**src/rtl/uart_rx.sv**
```systemverilog
// 8N1 UART receiver: two-flop synchronizer, mid-bit sampling with start-glitch
// rejection, and a one-entry valid/ready holding register with error pulses.
module uart_rx #(
  parameter int CLKS_PER_BIT = 87
) (
  input  logic       clk,
  input  logic       reset,
  input  logic       rx,
  output logic [7:0] rx_data,
  output logic       rx_valid,
  input  logic       rx_ready,
  output logic       frame_err,
  output logic       overrun,
  output logic       busy
);

  localparam int HALF_BIT = (CLKS_PER_BIT - 1) / 2;
  localparam int CW       = $clog2(CLKS_PER_BIT);
  localparam logic [CW-1:0] HALF_CNT = CW'(HALF_BIT);
  localparam logic [CW-1:0] LAST_CNT = CW'(CLKS_PER_BIT - 1);

  typedef enum logic [2:0] {IDLE, START, DATA, STOP, BREAK} state_t;

  state_t          state;
  logic [CW-1:0]   cnt;
  logic [2:0]      idx;
  logic [7:0]      shift;
  logic            rx_meta;
  logic            rx_s;

  // Flops reset high so a reset never looks like a start bit.
  always_ff @(posedge clk or posedge reset) begin
    if (reset) begin
      rx_meta <= 1'b1;
      rx_s    <= 1'b1;
    end else begin
      rx_meta <= rx;
      rx_s    <= rx_meta;
    end
  end

  always_ff @(posedge clk or posedge reset) begin
    if (reset) begin
      state     <= IDLE;
      cnt       <= '0;
      idx       <= '0;
      shift     <= '0;
      rx_data   <= '0;
      rx_valid  <= 1'b0;
      frame_err <= 1'b0;
      overrun   <= 1'b0;
    end else begin
      frame_err <= 1'b0;
      overrun   <= 1'b0;
      // Consumption; a delivery in STOP below overrides this on the same edge.
      if (rx_valid && rx_ready)
        rx_valid <= 1'b0;

      case (state)
        IDLE: begin
          cnt <= '0;
          idx <= '0;
          if (!rx_s)
            state <= START;
        end

        START: begin
          if (cnt == HALF_CNT) begin
            cnt   <= '0;
            idx   <= '0;
            state <= rx_s ? IDLE : DATA;
          end else begin
            cnt <= cnt + 1'b1;
          end
        end

        DATA: begin
          if (cnt == LAST_CNT) begin
            cnt        <= '0;
            shift[idx] <= rx_s;
            idx        <= idx + 1'b1;
            if (idx == 3'd7)
              state <= STOP;
          end else begin
            cnt <= cnt + 1'b1;
          end
        end

        STOP: begin
          if (cnt == LAST_CNT) begin
            cnt <= '0;
            if (rx_s) begin
              // Return at mid-stop-bit so a back-to-back start edge is not missed.
              state <= IDLE;
              if (!rx_valid || rx_ready) begin
                rx_data  <= shift;
                rx_valid <= 1'b1;
              end else begin
                overrun <= 1'b1;
              end
            end else begin
              frame_err <= 1'b1;
              state     <= BREAK;
            end
          end else begin
            cnt <= cnt + 1'b1;
          end
        end

        BREAK: begin
          if (rx_s)
            state <= IDLE;
        end

        default: state <= IDLE;
      endcase
    end
  end

  assign busy = (state != IDLE);

endmodule
```
**config.mk**
```make
export PLATFORM = asap7
export DESIGN_NAME = uart_rx
export DESIGN_NICKNAME = d
export VERILOG_FILES = /design/src/rtl/uart_rx.sv
export SDC_FILE = /design/constraint.sdc
export NUM_CORES = 1
export LEC_CHECK = 0
export ABC_AREA = 1
export BUFFER_PORTS_ARGS = -buffer_cell BUFx2_ASAP7_75t_R
export CAP_MARGIN = 10
export CORE_AREA = 1 1 9.2 9.4
export CORNER = TC
export DETAILED_ROUTE_END_ITERATION = 8
export DIE_AREA = 0 0 10.2 10.4
export GPL_TIMING_DRIVEN = 0
export HOLD_SLACK_MARGIN = 8.0
export PLACE_DENSITY_LB_ADDON = 0.1
export RECOVER_POWER = 25
export SLEW_MARGIN = 40
export SYNTH_ARGS = -nofsm -noshare
export SYNTH_HDL_FRONTEND = slang
export SYNTH_SLANG_ARGS = --single-unit
```
**constraint.sdc**
```tcl
# times in ps, capacitances in fF
create_clock -name clk -period 245 [get_ports clk]
set_input_delay 12.25 -clock clk [delete_from_list [all_inputs] [get_ports clk]]
set_output_delay 12.25 -clock clk [all_outputs]
set_load 1 [all_outputs]
```
* After elaboration in Yosys (flattened, before gate mapping)
Index checks and enable logic that the tools add are counted.
** Cells by class
- Mux-type cells :: 30
- $mul :: 0
- Add/sub/neg operators :: 2
- Div/mod/pow operators :: 0
- Order comparisons :: 2
- Shifts and indexed selects :: 0
- Reductions and logical operators :: 13
- Bitwise gates (word level) :: 0
- Equality and inequality tests :: 13
** Operators with widths (count)
- $mux 3 :: 9
- $pmux 7 s3 :: 1
- $pmux 3 s5 :: 1
- $mux 7 :: 2
- $mux 1 :: 13
- $ne 2x2->1 const B :: 6
- $pmux 3 s3 :: 1
- $reduce_bool 3->1 :: 3
- $bwmux 8 :: 1
- $add 7x1->7 const B :: 1
- $eq 7x6->1 const B :: 1
- $eq 7x7->1 const B :: 1
- $eq 3x2->1 const B :: 2
- $eq 3x3->1 const B :: 2
- $reduce_and 6->1 :: 1
- $lt 3x4->1 const B :: 1
- $reduce_and 4->1 :: 1
- $add 3x1->3 const B :: 1
- $demux 1 s3 :: 1
- $eq 3x1->1 const B :: 1
- $ge 3x1->1 const B :: 1
- $logic_not 3->1 :: 1
- $reduce_and 3->1 :: 1
- $logic_and 1x1->1 :: 2
- other kinds (5) :: 5
** Storage, ports and cells
- Bits in writable memories :: 0
- Memories :: 0
- Input bits :: 4
- Output and inout bits :: 12
- Word-level logic and storage cells :: 70
- Latch bits :: 0
- ROM bits :: 0
- Bits in registers :: 34

* Logic depth before layout (Yosys ltp)
Gate-level depths: netlist of the first run.
- Word-level depth :: 6
- Depth in mapped cells :: 9
- Depth with buffers taken out :: 7

* Least setup slack after synthesis of the first run
Ideal clock, no wire load.
- Path kind :: flip-flop to flip-flop
- Start point :: reg cnt[3]
- End point :: reg rx_data[0]
- Required time :: 224.5 ps
- Arrival :: 224.4 ps
- Setup slack :: 0.1 ps
- Setup time :: 20.5 ps
- Clock period less this slack :: 244.9 ps
- Buffers on the path :: 0
- Cell stages (with the launch flop) :: 8
- Cells stage by stage :: DFFASRHQNx1 -> INVx2 -> NOR2x1 -> NAND2x2 -> NOR2x2 -> AND2x4 -> AO21x1 -> NAND2x2
** Between the ends
- Longest elaborated chain between the ends :: 2
** Ends and longest elaborated chain
- start: declaration :: RTL line 25 : logic [CW-1:0] cnt;
- start signal: assignment :: RTL line 73 : cnt <= cnt + 1'b1;
- start signal: assignment :: RTL line 85 : cnt <= cnt + 1'b1;
- start signal: assignment :: RTL line 106 : cnt <= cnt + 1'b1;
- $eq 7x7->1 :: RTL line 90 : if (cnt == LAST_CNT) begin
- $reduce_and 4->1 (no source line)
- end signal: assignment :: RTL line 96 : rx_data <= shift;
- end: declaration :: RTL line 9 : output logic [7:0] rx_data,
No other way between the ends.
A chain may end at the register's enable or synchronous reset.

* Final worst setup path of the first run
- Start point :: reg state[2]
- End point :: reg idx[0]
** Between the ends
- Longest elaborated chain between the ends :: 3
- Elaborated cells between the ends (all ways) :: 8
- Classes of those cells :: 4 x eq/ne; 1 x mux; 3 x reduce/logical
** Ends and longest elaborated chain
- start: declaration :: RTL line 24 : state_t state;
- start signal: assignment :: RTL line 71 : state <= rx_s ? IDLE : DATA;
- $eq 3x2->1 (tied with other cells) :: RTL line 59 : case (state)
- $ne 2x2->1 (no source line) / $reduce_bool 3->1 (equally long branches)
- $reduce_and 3->1 (no source line)
- end signal: assignment :: RTL line 81 : idx <= idx + 1'b1;
- end: declaration :: RTL line 26 : logic [2:0] idx;
Several ways; a longest one is shown, not always the timed one.

==> results of run 1 <==
==> where the power goes <==
group          switching, mW  internal [mW]
Combinational          0.232          0.152
Clock                 0.0538         0.0554
Sequential            0.0126          0.134
==> area by class of cell <==
class | count | area, sq um | area share, %
multi-input cells | 161 | 19.4 | 44.7
flip-flops and latches | 34 | 12.9 | 29.7
repair buffers | 42 | 3.43 | 7.89
inverters | 46 | 2.20 | 5.07
well taps | 60 | 1.75 | 4.03
tie cells | 34 | 1.49 | 3.43
plain buffers | 9 | 1.41 | 3.26
clock buffers | 8 | 0.816 | 1.88
==> registers in the layout (all words and copies together), names as in the netlist, 3 cells and up <==
register / flops
state: 3
shift: 8
cnt: 7
idx: 3
rx_data: 8
==> layer usage <==
| layer | up-vias | GRT usage, % | wire (microns) |
|---|---|---|---|
| M6 | 0 | 0 | 0 |
| M5 | 0 | 1.61 | 9 |
| M1 | 894 | - | - |
| M7 | - | 0 | 0 |
| M3 | 55 | 12.4 | 269 |
| M4 | 9 | 2.08 | 32 |
| M2 | 1178 | 15.5 | 216 |
==> worst min path at each step <==
stage / end / cells past startpoint / from / slack [ps]
2_1_floorplan: rx_meta$_DFF_PP1_ / 0 / rx / 2
5_1_grt: rx_data[4]$_DFFE_PP0P_ / 4 / rx_ready / 10
3_3_place_gp: rx_meta$_DFF_PP1_ / 1 / rx / 18
3_5_place_dp: rx_meta$_DFF_PP1_ / 1 / rx / 18
6_report: rx_data[3]$_DFFE_PP0P_ / 4 / rx_ready / 12
4_1_cts: rx_data[4]$_DFFE_PP0P_ / 4 / rx_ready / 9
==> kinds of logic (layout without fill, tap and decap cells) <==
family,count (synthesis),in the layout,share of synthesized area (%)
xor+xnor,7,7,3.16
buf+inv,55,105,10.2
simple gates,117,118,39.6
compound gates,36,36,10.7
flops,34,34,36.3
other cells,1,34,0.123
==> stage by stage <==
step	worst slack, ps	TNS (ps)	hold slack (ps)	area (sq um)
4_1_cts	-8.82	-25.6	8.86	41.8
5_1_grt	-15.1	-69.7	9.83	43.4
3_3_place_gp	-15.8	-137	17.7	39.8
3_5_place_dp	-16.6	-161	17.7	39.8
6_report	-7.39	-8.66	11.7	43.4
2_1_floorplan	0.0618	0	1.87	37.0
==> critical path, cell delays in order (launching register included) <==
cell and delay, ps:
DFFASRHQNx1 64, BUFx12 30, NAND2x2 13, NOR2x2 15, BUFx12f 23, OAI21x1 16, NAND2x2 27, NOR3x1 28
NOR2x2 13
==> repair_timing <==
action / CTS / global route
setup buffers: 5 / 16
hold buffers: 6 / 0
pin swaps: 2 / 14
gates cloned: 0 / 1
endpoints found under the hold margin: 33 / 0
resized for setup: 2 / 6
setup endpoints to repair: 14 / 24
==> cells in the final DEF, fill, tap and decap left out, drive strengths merged <==
master / instances
NAND2: 40
AO21: 15
OAI21: 15
DFFASRHQN: 34
AND2: 9
OR3: 7
NAND3: 17
NOR3: 3
AOI21: 5
AOI22: 1
TIEHI: 34
BUF: 59
XOR2: 7
AND4: 2
INV: 46
AND3: 2
NOR2: 37
OR4: 1
==> metrics.txt, run 1 <==
die area=106 sq um; DRT iter0 DRCs=27; fin. max-slew vios=0; DR pass1 iterations=3; Mapped Area=35.5 sq um; violated checks=setup timing; minimum clock period=252 ps; largest net degree at the start of global routing=35; placed cells=358; Final nets=337; global-route usage over all layers=6.44%; WP data required=279 ps; Synth async-reset ratio=100%; clock latency on the worst-skew pair=52 ps; synthesis-to-finish area growth=22.2%; detailed-route via count=2136; Final setup viols=2; PwrDens=14700 mW/mm^2; VDD IR max=5.31 mV; Critical Path Source=state[2]$_DFFE_PP0P_; Die X=10.2 microns; Syn Inst Count=250; CP endpoint=idx[0]$_DFFE_PP0P_; Synthesis Warnings=1; clock slew at reported path FFs=33 ps; port bufs=15; actual transition at the worst max-transition pin=280 ps; Total Routed Length=528 microns; RSZ-0062 raised after global routing=true; register area share after synthesis=36.3%; Distinct cells, synth=28; ant diodes=0; worst r2r dst=idx[0]$_DFFE_PP0P_; CTS H-Tree Depth=2; Max Fclk=3.96 GHz; Sink Count=34; total power=639 uW; gp weighted congestion=0.501; CTS Buf Count=5; WS Path Type=register to register; count leader, synth=INVx1; CTS tree=built; ys flop type=DFFASRHQNx1; Starting Density=53.8%; share of layout cells above drive strength 1=37.1%; global-route wire length before repair=890 microns; status=complete, but fails checks; post-route insts no fill=394; Reg2Reg Setup Slack=-7 ps; CP Launch Type=register; Reg2Reg Launch Point=state[2]$_DFFE_PP0P_; Seq cells post-synth=34; vias in the first global route=1946; most frequent cells after synthesis=INVx1 (36), DFFASRHQNx1 (34), NAND2x1 (25); row cnt=30; leading post-synthesis cells by cell area=DFFASRHQNx1 (36%), NAND3x1 (6.8%), NOR2x2 (6.6%), NAND2x1 (6.2%), NAND2x2 (6.2%); CTS Root Cell=BUFx2; Tcrit/Tclk final=103%; share of the synthesized area in the top cell type=36.3%; Final Hold Viols=0; Max clock buf depth=2; final core utilization=65.7%; worst reg2reg path depth=8; IO Pins=16; Vias/cell=5.42; Hold Crit Class=primary input to register; relative slew slack=12.4%; syn avg cell area=0.142 sq um; Worst Setup End Kind=register; drt wl/cell=1.34 microns; # fillers=369; grt total ovfl=0; Pleak=35.3 nW; Layout Skew=5.62 ps; HPWL Detailed=398 microns; Arrival @ worst endpoint=286 ps; Crit Path Max Fanout=10; die height=10.4 microns; post-route setup slack=-7.39 ps; core area=66.0 sq um; Antenna Nets Post-Route=0; max cap viols=0; DRC=0; Synth area leader=DFFASRHQNx1
(Power assumes the default switching activity.)
==> run 2: changes to the inputs <==
--- a/config.mk
+++ b/config.mk
@@ -5,13 +5,12 @@
 export SDC_FILE = /design/constraint.sdc
 export NUM_CORES = 1
 export LEC_CHECK = 0
-export ABC_AREA = 1
 export BUFFER_PORTS_ARGS = -buffer_cell BUFx2_ASAP7_75t_R
 export CAP_MARGIN = 10
-export CORE_AREA = 1 1 9.2 9.4
+export CORE_AREA = 1 1 8.3 8.5
 export CORNER = TC
 export DETAILED_ROUTE_END_ITERATION = 8
-export DIE_AREA = 0 0 10.2 10.4
+export DIE_AREA = 0 0 9.3 9.5
 export GPL_TIMING_DRIVEN = 0
 export HOLD_SLACK_MARGIN = 8.0
 export PLACE_DENSITY_LB_ADDON = 0.1
==> metrics.txt, run 2 <==
status=complete, but fails checks; violated checks=setup timing; share of the synthesized area in the top cell type=46.8% (+10 points); worst reg2reg path depth=7 (-1); Final setup viols=30 (+28); CTS tree=built; Pleak=29.8 nW (-16%); Crit Path Max Fanout=8 (-2); DP Worst Slack=-37.7 ps (-21.1 ps); FF+latch area=12.9 sq um (unchanged); DRT iter0 DRCs=49 (+81%); Hold Crit Class=primary input to register; die area=88.4 sq um (-17%); final instance area=35.1 sq um (-19%); Synth async-reset ratio=100% (unchanged); critical path depth in cells=7 (-1); WP data required=293 ps (+15 ps); Seq cells post-synth=34 (unchanged); fin. max-slew vios=0 (unchanged); synthesis-to-finish area growth=27.2%; Max Fclk=3.74 GHz (-5.6%); Vias/cell=5.87 (+8.2%); buffer and inverter count on the worst path=3 (+1); most frequent cells after synthesis=DFFASRHQNx1 (34), INVx1 (26), AND2x2 (19); global-route wire length before repair=774 microns (-13%); HPWL Detailed=331 microns (-17%); crit-path cells=INVx2 -> OR4x1 -> BUFx3 -> OR4x1 -> BUFx6f -> OR3x1 -> AND2x2; Distinct cells, synth=27 (-3.6%); CTS H-Tree Depth=2 (unchanged); post-place instance area=31.7 sq um (-20%); gp weighted congestion=0.518 (+3.4%); Die X=9.30 microns (-8.8%); die height=9.50 microns (-8.7%); leading cell types in the layout, fill and taps excluded=DFFASRHQNx1 (34), TIEHIx1 (34), BUFx2 (33); CTS Buf Count=5 (unchanged); WL M2=172 microns (-20%); Synthesis Warnings=1 (unchanged); Layout Skew=4.43 ps (-1.18 ps); final core utilization=66.4% (+0.73 points); RSZ-0062 raised after global routing=true; cell mode on critical path=OR4x1; clock slew at reported path FFs=31 ps (-2 ps); row cnt=27 (-10%); Slowest-stage cell, CP=DFFASRHQNx1; Total Routed Length=468 microns (-11%); DRC=0 (unchanged); clock latency on the worst-skew pair=51 ps (about the same); Reg2Reg Setup Slack=-22 ps (-15 ps); Final Hold Viols=0 (unchanged); hold slack=19.0 ps (+7.27 ps); leading post-synthesis cells by cell area=DFFASRHQNx1 (47%), AND2x2 (6.0%), OA21x2 (4.8%), AOI21x1 (4.7%), INVx1 (4.1%); Arrival @ worst endpoint=316 ps (+30 ps); register area share after synthesis=46.8% (+10 points); Tcrit/Tclk final=109% (+6.1 points); Min-Delay Startpoint=rx_ready; Starting Density=52.2% (-1.5 points); core area=52.8 sq um (-20%); port bufs=15 (unchanged); CP endpoint=shift[5]$_DFFE_PP0P_; post-route setup slack=-22.3 ps (-14.9 ps); top flop regs=rx_data: 8 flops, shift: 8 flops, cnt: 7 flops; M4 wire len=29 microns (-9.4%); DR WL M3=255 microns (-5.2%); DR pass1 iterations=3 (unchanged); Syn Inst Count=194 (-22%); Final nets=279 (-17%); actual transition at the worst max-transition pin=295 ps (+14.1 ps); ys flop type=DFFASRHQNx1; global-route usage over all layers=6.87% (+0.43 points); ant diodes=0 (unchanged); CP peak stage delay=69 ps (+5 ps); Mapped Area=27.6 sq um (-22%); setup TNS=-416 ps (-407 ps); critical path's top delay family=simple AND/OR/NAND/NOR gates; Synth area leader=DFFASRHQNx1; footprint of the multi-input gates=12.5 sq um (-36%); CP Launch Type=register; IO Pins=16 (unchanged); largest net degree at the start of global routing=35 (unchanged); drt wl/cell=1.42 microns (+5.8%); WS Path Type=register to register; syn avg cell area=0.142 sq um (about the same); Antenna Nets Post-Route=0 (unchanged); PwrDens=14200 mW/mm^2 (-3.6%); grt total ovfl=0 (unchanged); Reg2Reg Launch Point=cnt[0]$_DFFE_PP0P_; max cap viols=0 (unchanged); # fillers=305 (-17%); detailed-route via count=1936 (-9.4%); Worst Setup End Kind=register; minimum clock period=267 ps (+14.9 ps); worst r2r dst=shift[5]$_DFFE_PP0P_; Sink Count=34 (unchanged); vias in the first global route=1803 (-7.3%); CTS Root Cell=BUFx2; count leader, synth=DFFASRHQNx1; Critical Path Source=cnt[0]$_DFFE_PP0P_; share of layout cells above drive strength 1=40.9% (+3.8 points); relative slew slack=7.96% (-4.4 points); VDD IR max=3.66 mV (-31%); Max clock buf depth=2 (unchanged)
[run 2: how the worst min path moves through the flow]
| stage | endpoint | depth (start not counted) |
|---|---|---|
| floorplan | rx_meta$_DFF_PP1_ | 0 |
| global placement | rx_meta$_DFF_PP1_ | 1 |
| detailed placement | rx_meta$_DFF_PP1_ | 1 |
| CTS | rx_data[0]$_DFFE_PP0P_ | 3 |
| global route | rx_valid$_DFF_PP0_ | 5 |
| finish | rx_valid$_DFF_PP0_ | 5 |
[run 2: cell type report]
cell class                 count  area share (%)
timing repair buffer          41            9.44
tie                           34            4.24
buffer                        10            3.33
sequential                    34            36.8
inverter                      28            3.66
clock buffer                   8            2.33
tap                           54            4.49
multi-input combinational    121            35.7
[run 2: cells by family (layout without fill, tap and decap cells)]
logic type / after synthesis / in the layout / share of synthesized area [%]
compound gates: 38 / 38 / 15.1
xor+xnor: 5 / 5 / 2.91
buf+inv: 38 / 87 / 8.57
flops: 34 / 34 / 46.8
other cells: 1 / 34 / 0.159
simple gates: 78 / 78 / 26.5
[run 2: layer usage]
metal | part of all wire (%) | up-vias | track usage, %
M1 | - | 770 | -
M2 | 37 | 1081 | 13.9
M3 | 54 | 73 | 15.2
M4 | 6.2 | 12 | 2.02
M5 | 2.4 | 0 | 2.16
M6 | 0 | 0 | 0
M7 | 0 | - | 0
[run 2: what timing repair did]
item,4_1_cts,5_1_grt
hold buffers,7,1
setup buffers,13,6
pin swaps,21,16
gates resized for setup,3,5
setup endpoints to repair,32,30
endpoints found under the hold margin,35,6
[run 2: worst reg2reg max path, stage delays in order (launching register included)]
cell and delay, ps:
DFFASRHQNx1 69, INVx2 10, OR4x1 48, BUFx3 25, OR4x1 39, BUFx6f 24
OR3x1 30, AND2x2 20
[run 2: where the power goes]
group          leakage, nW  internal (mW)  switching (mW)
sequential            5.60          0.133         0.00508
combinational         23.2          0.121           0.130
clock                0.955         0.0553          0.0531
total                 29.8          0.310           0.188
[run 2: metrics by stage]
| stage | power [mW] | instances |
|---|---|---|
| floorplan | 0.326 | 227 |
| global placement | 0.348 | 296 |
| detailed placement | 0.348 | 296 |
| CTS | 0.487 | 324 |
| global route | 0.515 | 330 |
| finish | 0.498 | 330 |
==> run 3: changes to the inputs <==
--- a/config.mk
+++ b/config.mk
@@ -19,3 +19,4 @@
 export SYNTH_ARGS = -nofsm -noshare
 export SYNTH_HDL_FRONTEND = slang
 export SYNTH_SLANG_ARGS = --single-unit
+export TNS_END_PERCENT = 30
==> constraint.sdc (replaced) <==
# times in ps, capacitances in fF
create_clock -name clk -period 240 [get_ports clk]
set_input_delay 12 -clock clk [delete_from_list [all_inputs] [get_ports clk]]
set_output_delay 12 -clock clk [all_outputs]
set_load 1 [all_outputs]
==> metrics.txt, run 3 (synthesis results as in run 2) <==
status=complete, but fails checks; violated checks=setup timing; Min-Delay Startpoint=rx_ready; final instance area=33.6 sq um (-4.1%); PwrDens=13400 mW/mm^2 (-5.6%); synthesis-to-finish area growth=22.0%; Pleak=27.5 nW (-7.6%); VDD IR max=3.14 mV (-14%); crit-path cells=INVx1 -> OR2x6 -> BUFx12f -> OR5x2 -> AND2x2 -> AOI21x1; Critical Path Source=cnt[3]$_DFFE_PP0P_; CP Launch Type=register; port bufs=15 (unchanged); actual transition at the worst max-transition pin=294 ps (-0.281 ps); core area=52.8 sq um (unchanged); detailed-route via count=1847 (-4.6%); CTS Root Cell=BUFx2; max cap viols=0 (unchanged); Sink Count=34 (unchanged); row cnt=27 (unchanged); Layout Skew=4.68 ps (+0.242 ps); CP peak stage delay=74 ps (+4 ps); Die X=9.30 microns (unchanged); Final nets=267 (-4.3%); WS Path Type=register to register; ant diodes=0 (unchanged); Total Routed Length=449 microns (-4.1%); RSZ-0062 raised after global routing=true; share of layout cells above drive strength 1=37.1% (-3.8 points); IO Pins=16 (unchanged); Max Fclk=3.72 GHz (-0.66%); gp weighted congestion=0.507 (-2.1%); grt total ovfl=0 (unchanged); CTS tree=built; Worst Setup End Kind=register; global-route wire length before repair=744 microns (-3.9%); Starting Density=52.2% (unchanged); clock slew at reported path FFs=31 ps (about the same); Final Hold Viols=0 (unchanged); Hold Crit Class=primary input to register; die height=9.50 microns (unchanged); Max clock buf depth=2 (unchanged); Arrival @ worst endpoint=302 ps (-14 ps); minimum clock period=269 ps (+1.77 ps); DRT iter0 DRCs=18 (-63%); DR pass1 iterations=3 (unchanged); CTS H-Tree Depth=2 (unchanged); Antenna Nets Post-Route=0 (unchanged); Vias/cell=5.81 (-1.0%); Final setup viols=30 (unchanged); relative slew slack=8.05% (+0.088 points); WP data required=273 ps (-20 ps); vias in the first global route=1731 (-4.0%); Reg2Reg Launch Point=cnt[3]$_DFFE_PP0P_; global-route usage over all layers=6.57% (-0.30 points); largest net degree at the start of global routing=35 (unchanged); total power=451 uW (-9.5%); Tcrit/Tclk final=112% (+3.0 points); fin. max-slew vios=0 (unchanged); die area=88.4 sq um (unchanged); top flop regs=rx_data: 8 flops, shift: 8 flops, cnt: 7 flops; Slowest-stage cell, CP=DFFASRHQNx1; leading cell types in the layout, fill and taps excluded=DFFASRHQNx1 (34), TIEHIx1 (34), BUFx2 (33); CTS Buf Count=5 (unchanged); post-place instance area=31.7 sq um (about the same); DRC=0 (unchanged); HPWL Detailed=324 microns (-2.2%); clock latency on the worst-skew pair=51 ps (about the same); drt wl/cell=1.41 microns (-0.44%); post-route setup slack=-29.0 ps (-6.77 ps); Crit Path Max Fanout=8 (unchanged)
## run 3: cell count changes in the layout (fill, tap and decap cells not counted), sizes merged
cell,change
BUF,-13
INV,+1
## run 3: final cells by class
| cell class | instances | area (sq um) |
|---|---|---|
| clock buffers | 7 | 0.510 |
| repair buffers | 29 | 2.30 |
| multi-input cells | 121 | 12.4 |
| well taps | 54 | 1.57 |
| flip-flops and latches | 34 | 12.9 |
| tie cells | 34 | 1.49 |
| inverters | 28 | 1.25 |
| plain buffers | 10 | 1.17 |
| fillers | 318 | 19.1 |
| clock inverters | 1 | 0.0729 |
## run 3: where the power goes
group | leakage [nW] | switching (mW) | internal, mW | total (mW)
clock | 0.554 | 0.0540 | 0.0311 | 0.0850
sequential | 5.60 | 0.00491 | 0.136 | 0.141
combinational | 21.3 | 0.122 | 0.102 | 0.225
total | 27.5 | 0.181 | 0.269 | 0.451
## run 3: worst max-delay path: cells and delay by family, from the launching register on
family	cells	cell delay [ps]
AO/OA/AOI/OAI	1	12
flip-flops	1	74
buffers and inverters	2	37
AND/OR/NAND/NOR	3	126
## run 3: timing repair
item	4_1_cts	5_1_grt
hold buffers	7	0
endpoints found under the setup margin	32	32
gates resized for setup	5	1
hold endpoints to repair	35	0
pin swaps	7	5
setup buffers	7	0
## run 3: worst paths after layout
| path | cells past startpoint | slack [ps] | to |
|---|---|---|---|
| min in group asynchronous | 3 | 48 | rx_data[2]$_DFFE_PP0P_ |
| worst max-delay path | 6 | -29 | rx_data[3]$_DFFE_PP0P_ |
| max in group asynchronous | 3 | 83 | rx_meta$_DFF_PP1_ |
| worst min-delay path | 5 | 19 | rx_valid$_DFF_PP0_ |
| worst max register to register | 6 | -29 | rx_data[3]$_DFFE_PP0P_ |
| worst min register to register | 1 | 43 | rx_s$_DFF_PP1_ |
## run 3: through the flow
stage	worst slack, ps	TNS, ps	instances	util [%]	hold slack, ps
final	-29.0	-602	318	63.7	18.7
after global routing	-36.8	-786	318	63.7	16.1
after CTS	-27.1	-558	318	63.7	9.00
after detailed placement	-43.9	-913	296	60.1	17.5
after global placement	-43.6	-878	296	60.0	17.4
after floorplan	-28.6	-459	227	-	1.62
## run 3: routing by layer
metal  wire length (microns)  track usage (%)  up-vias
M3                       242             14.6       48
M5                        12             2.16        0
M2                       174             13.0     1041
M7                         0                0        -
M1                         -                -      746
M4                        20             2.02       12
M6                         0                0        0
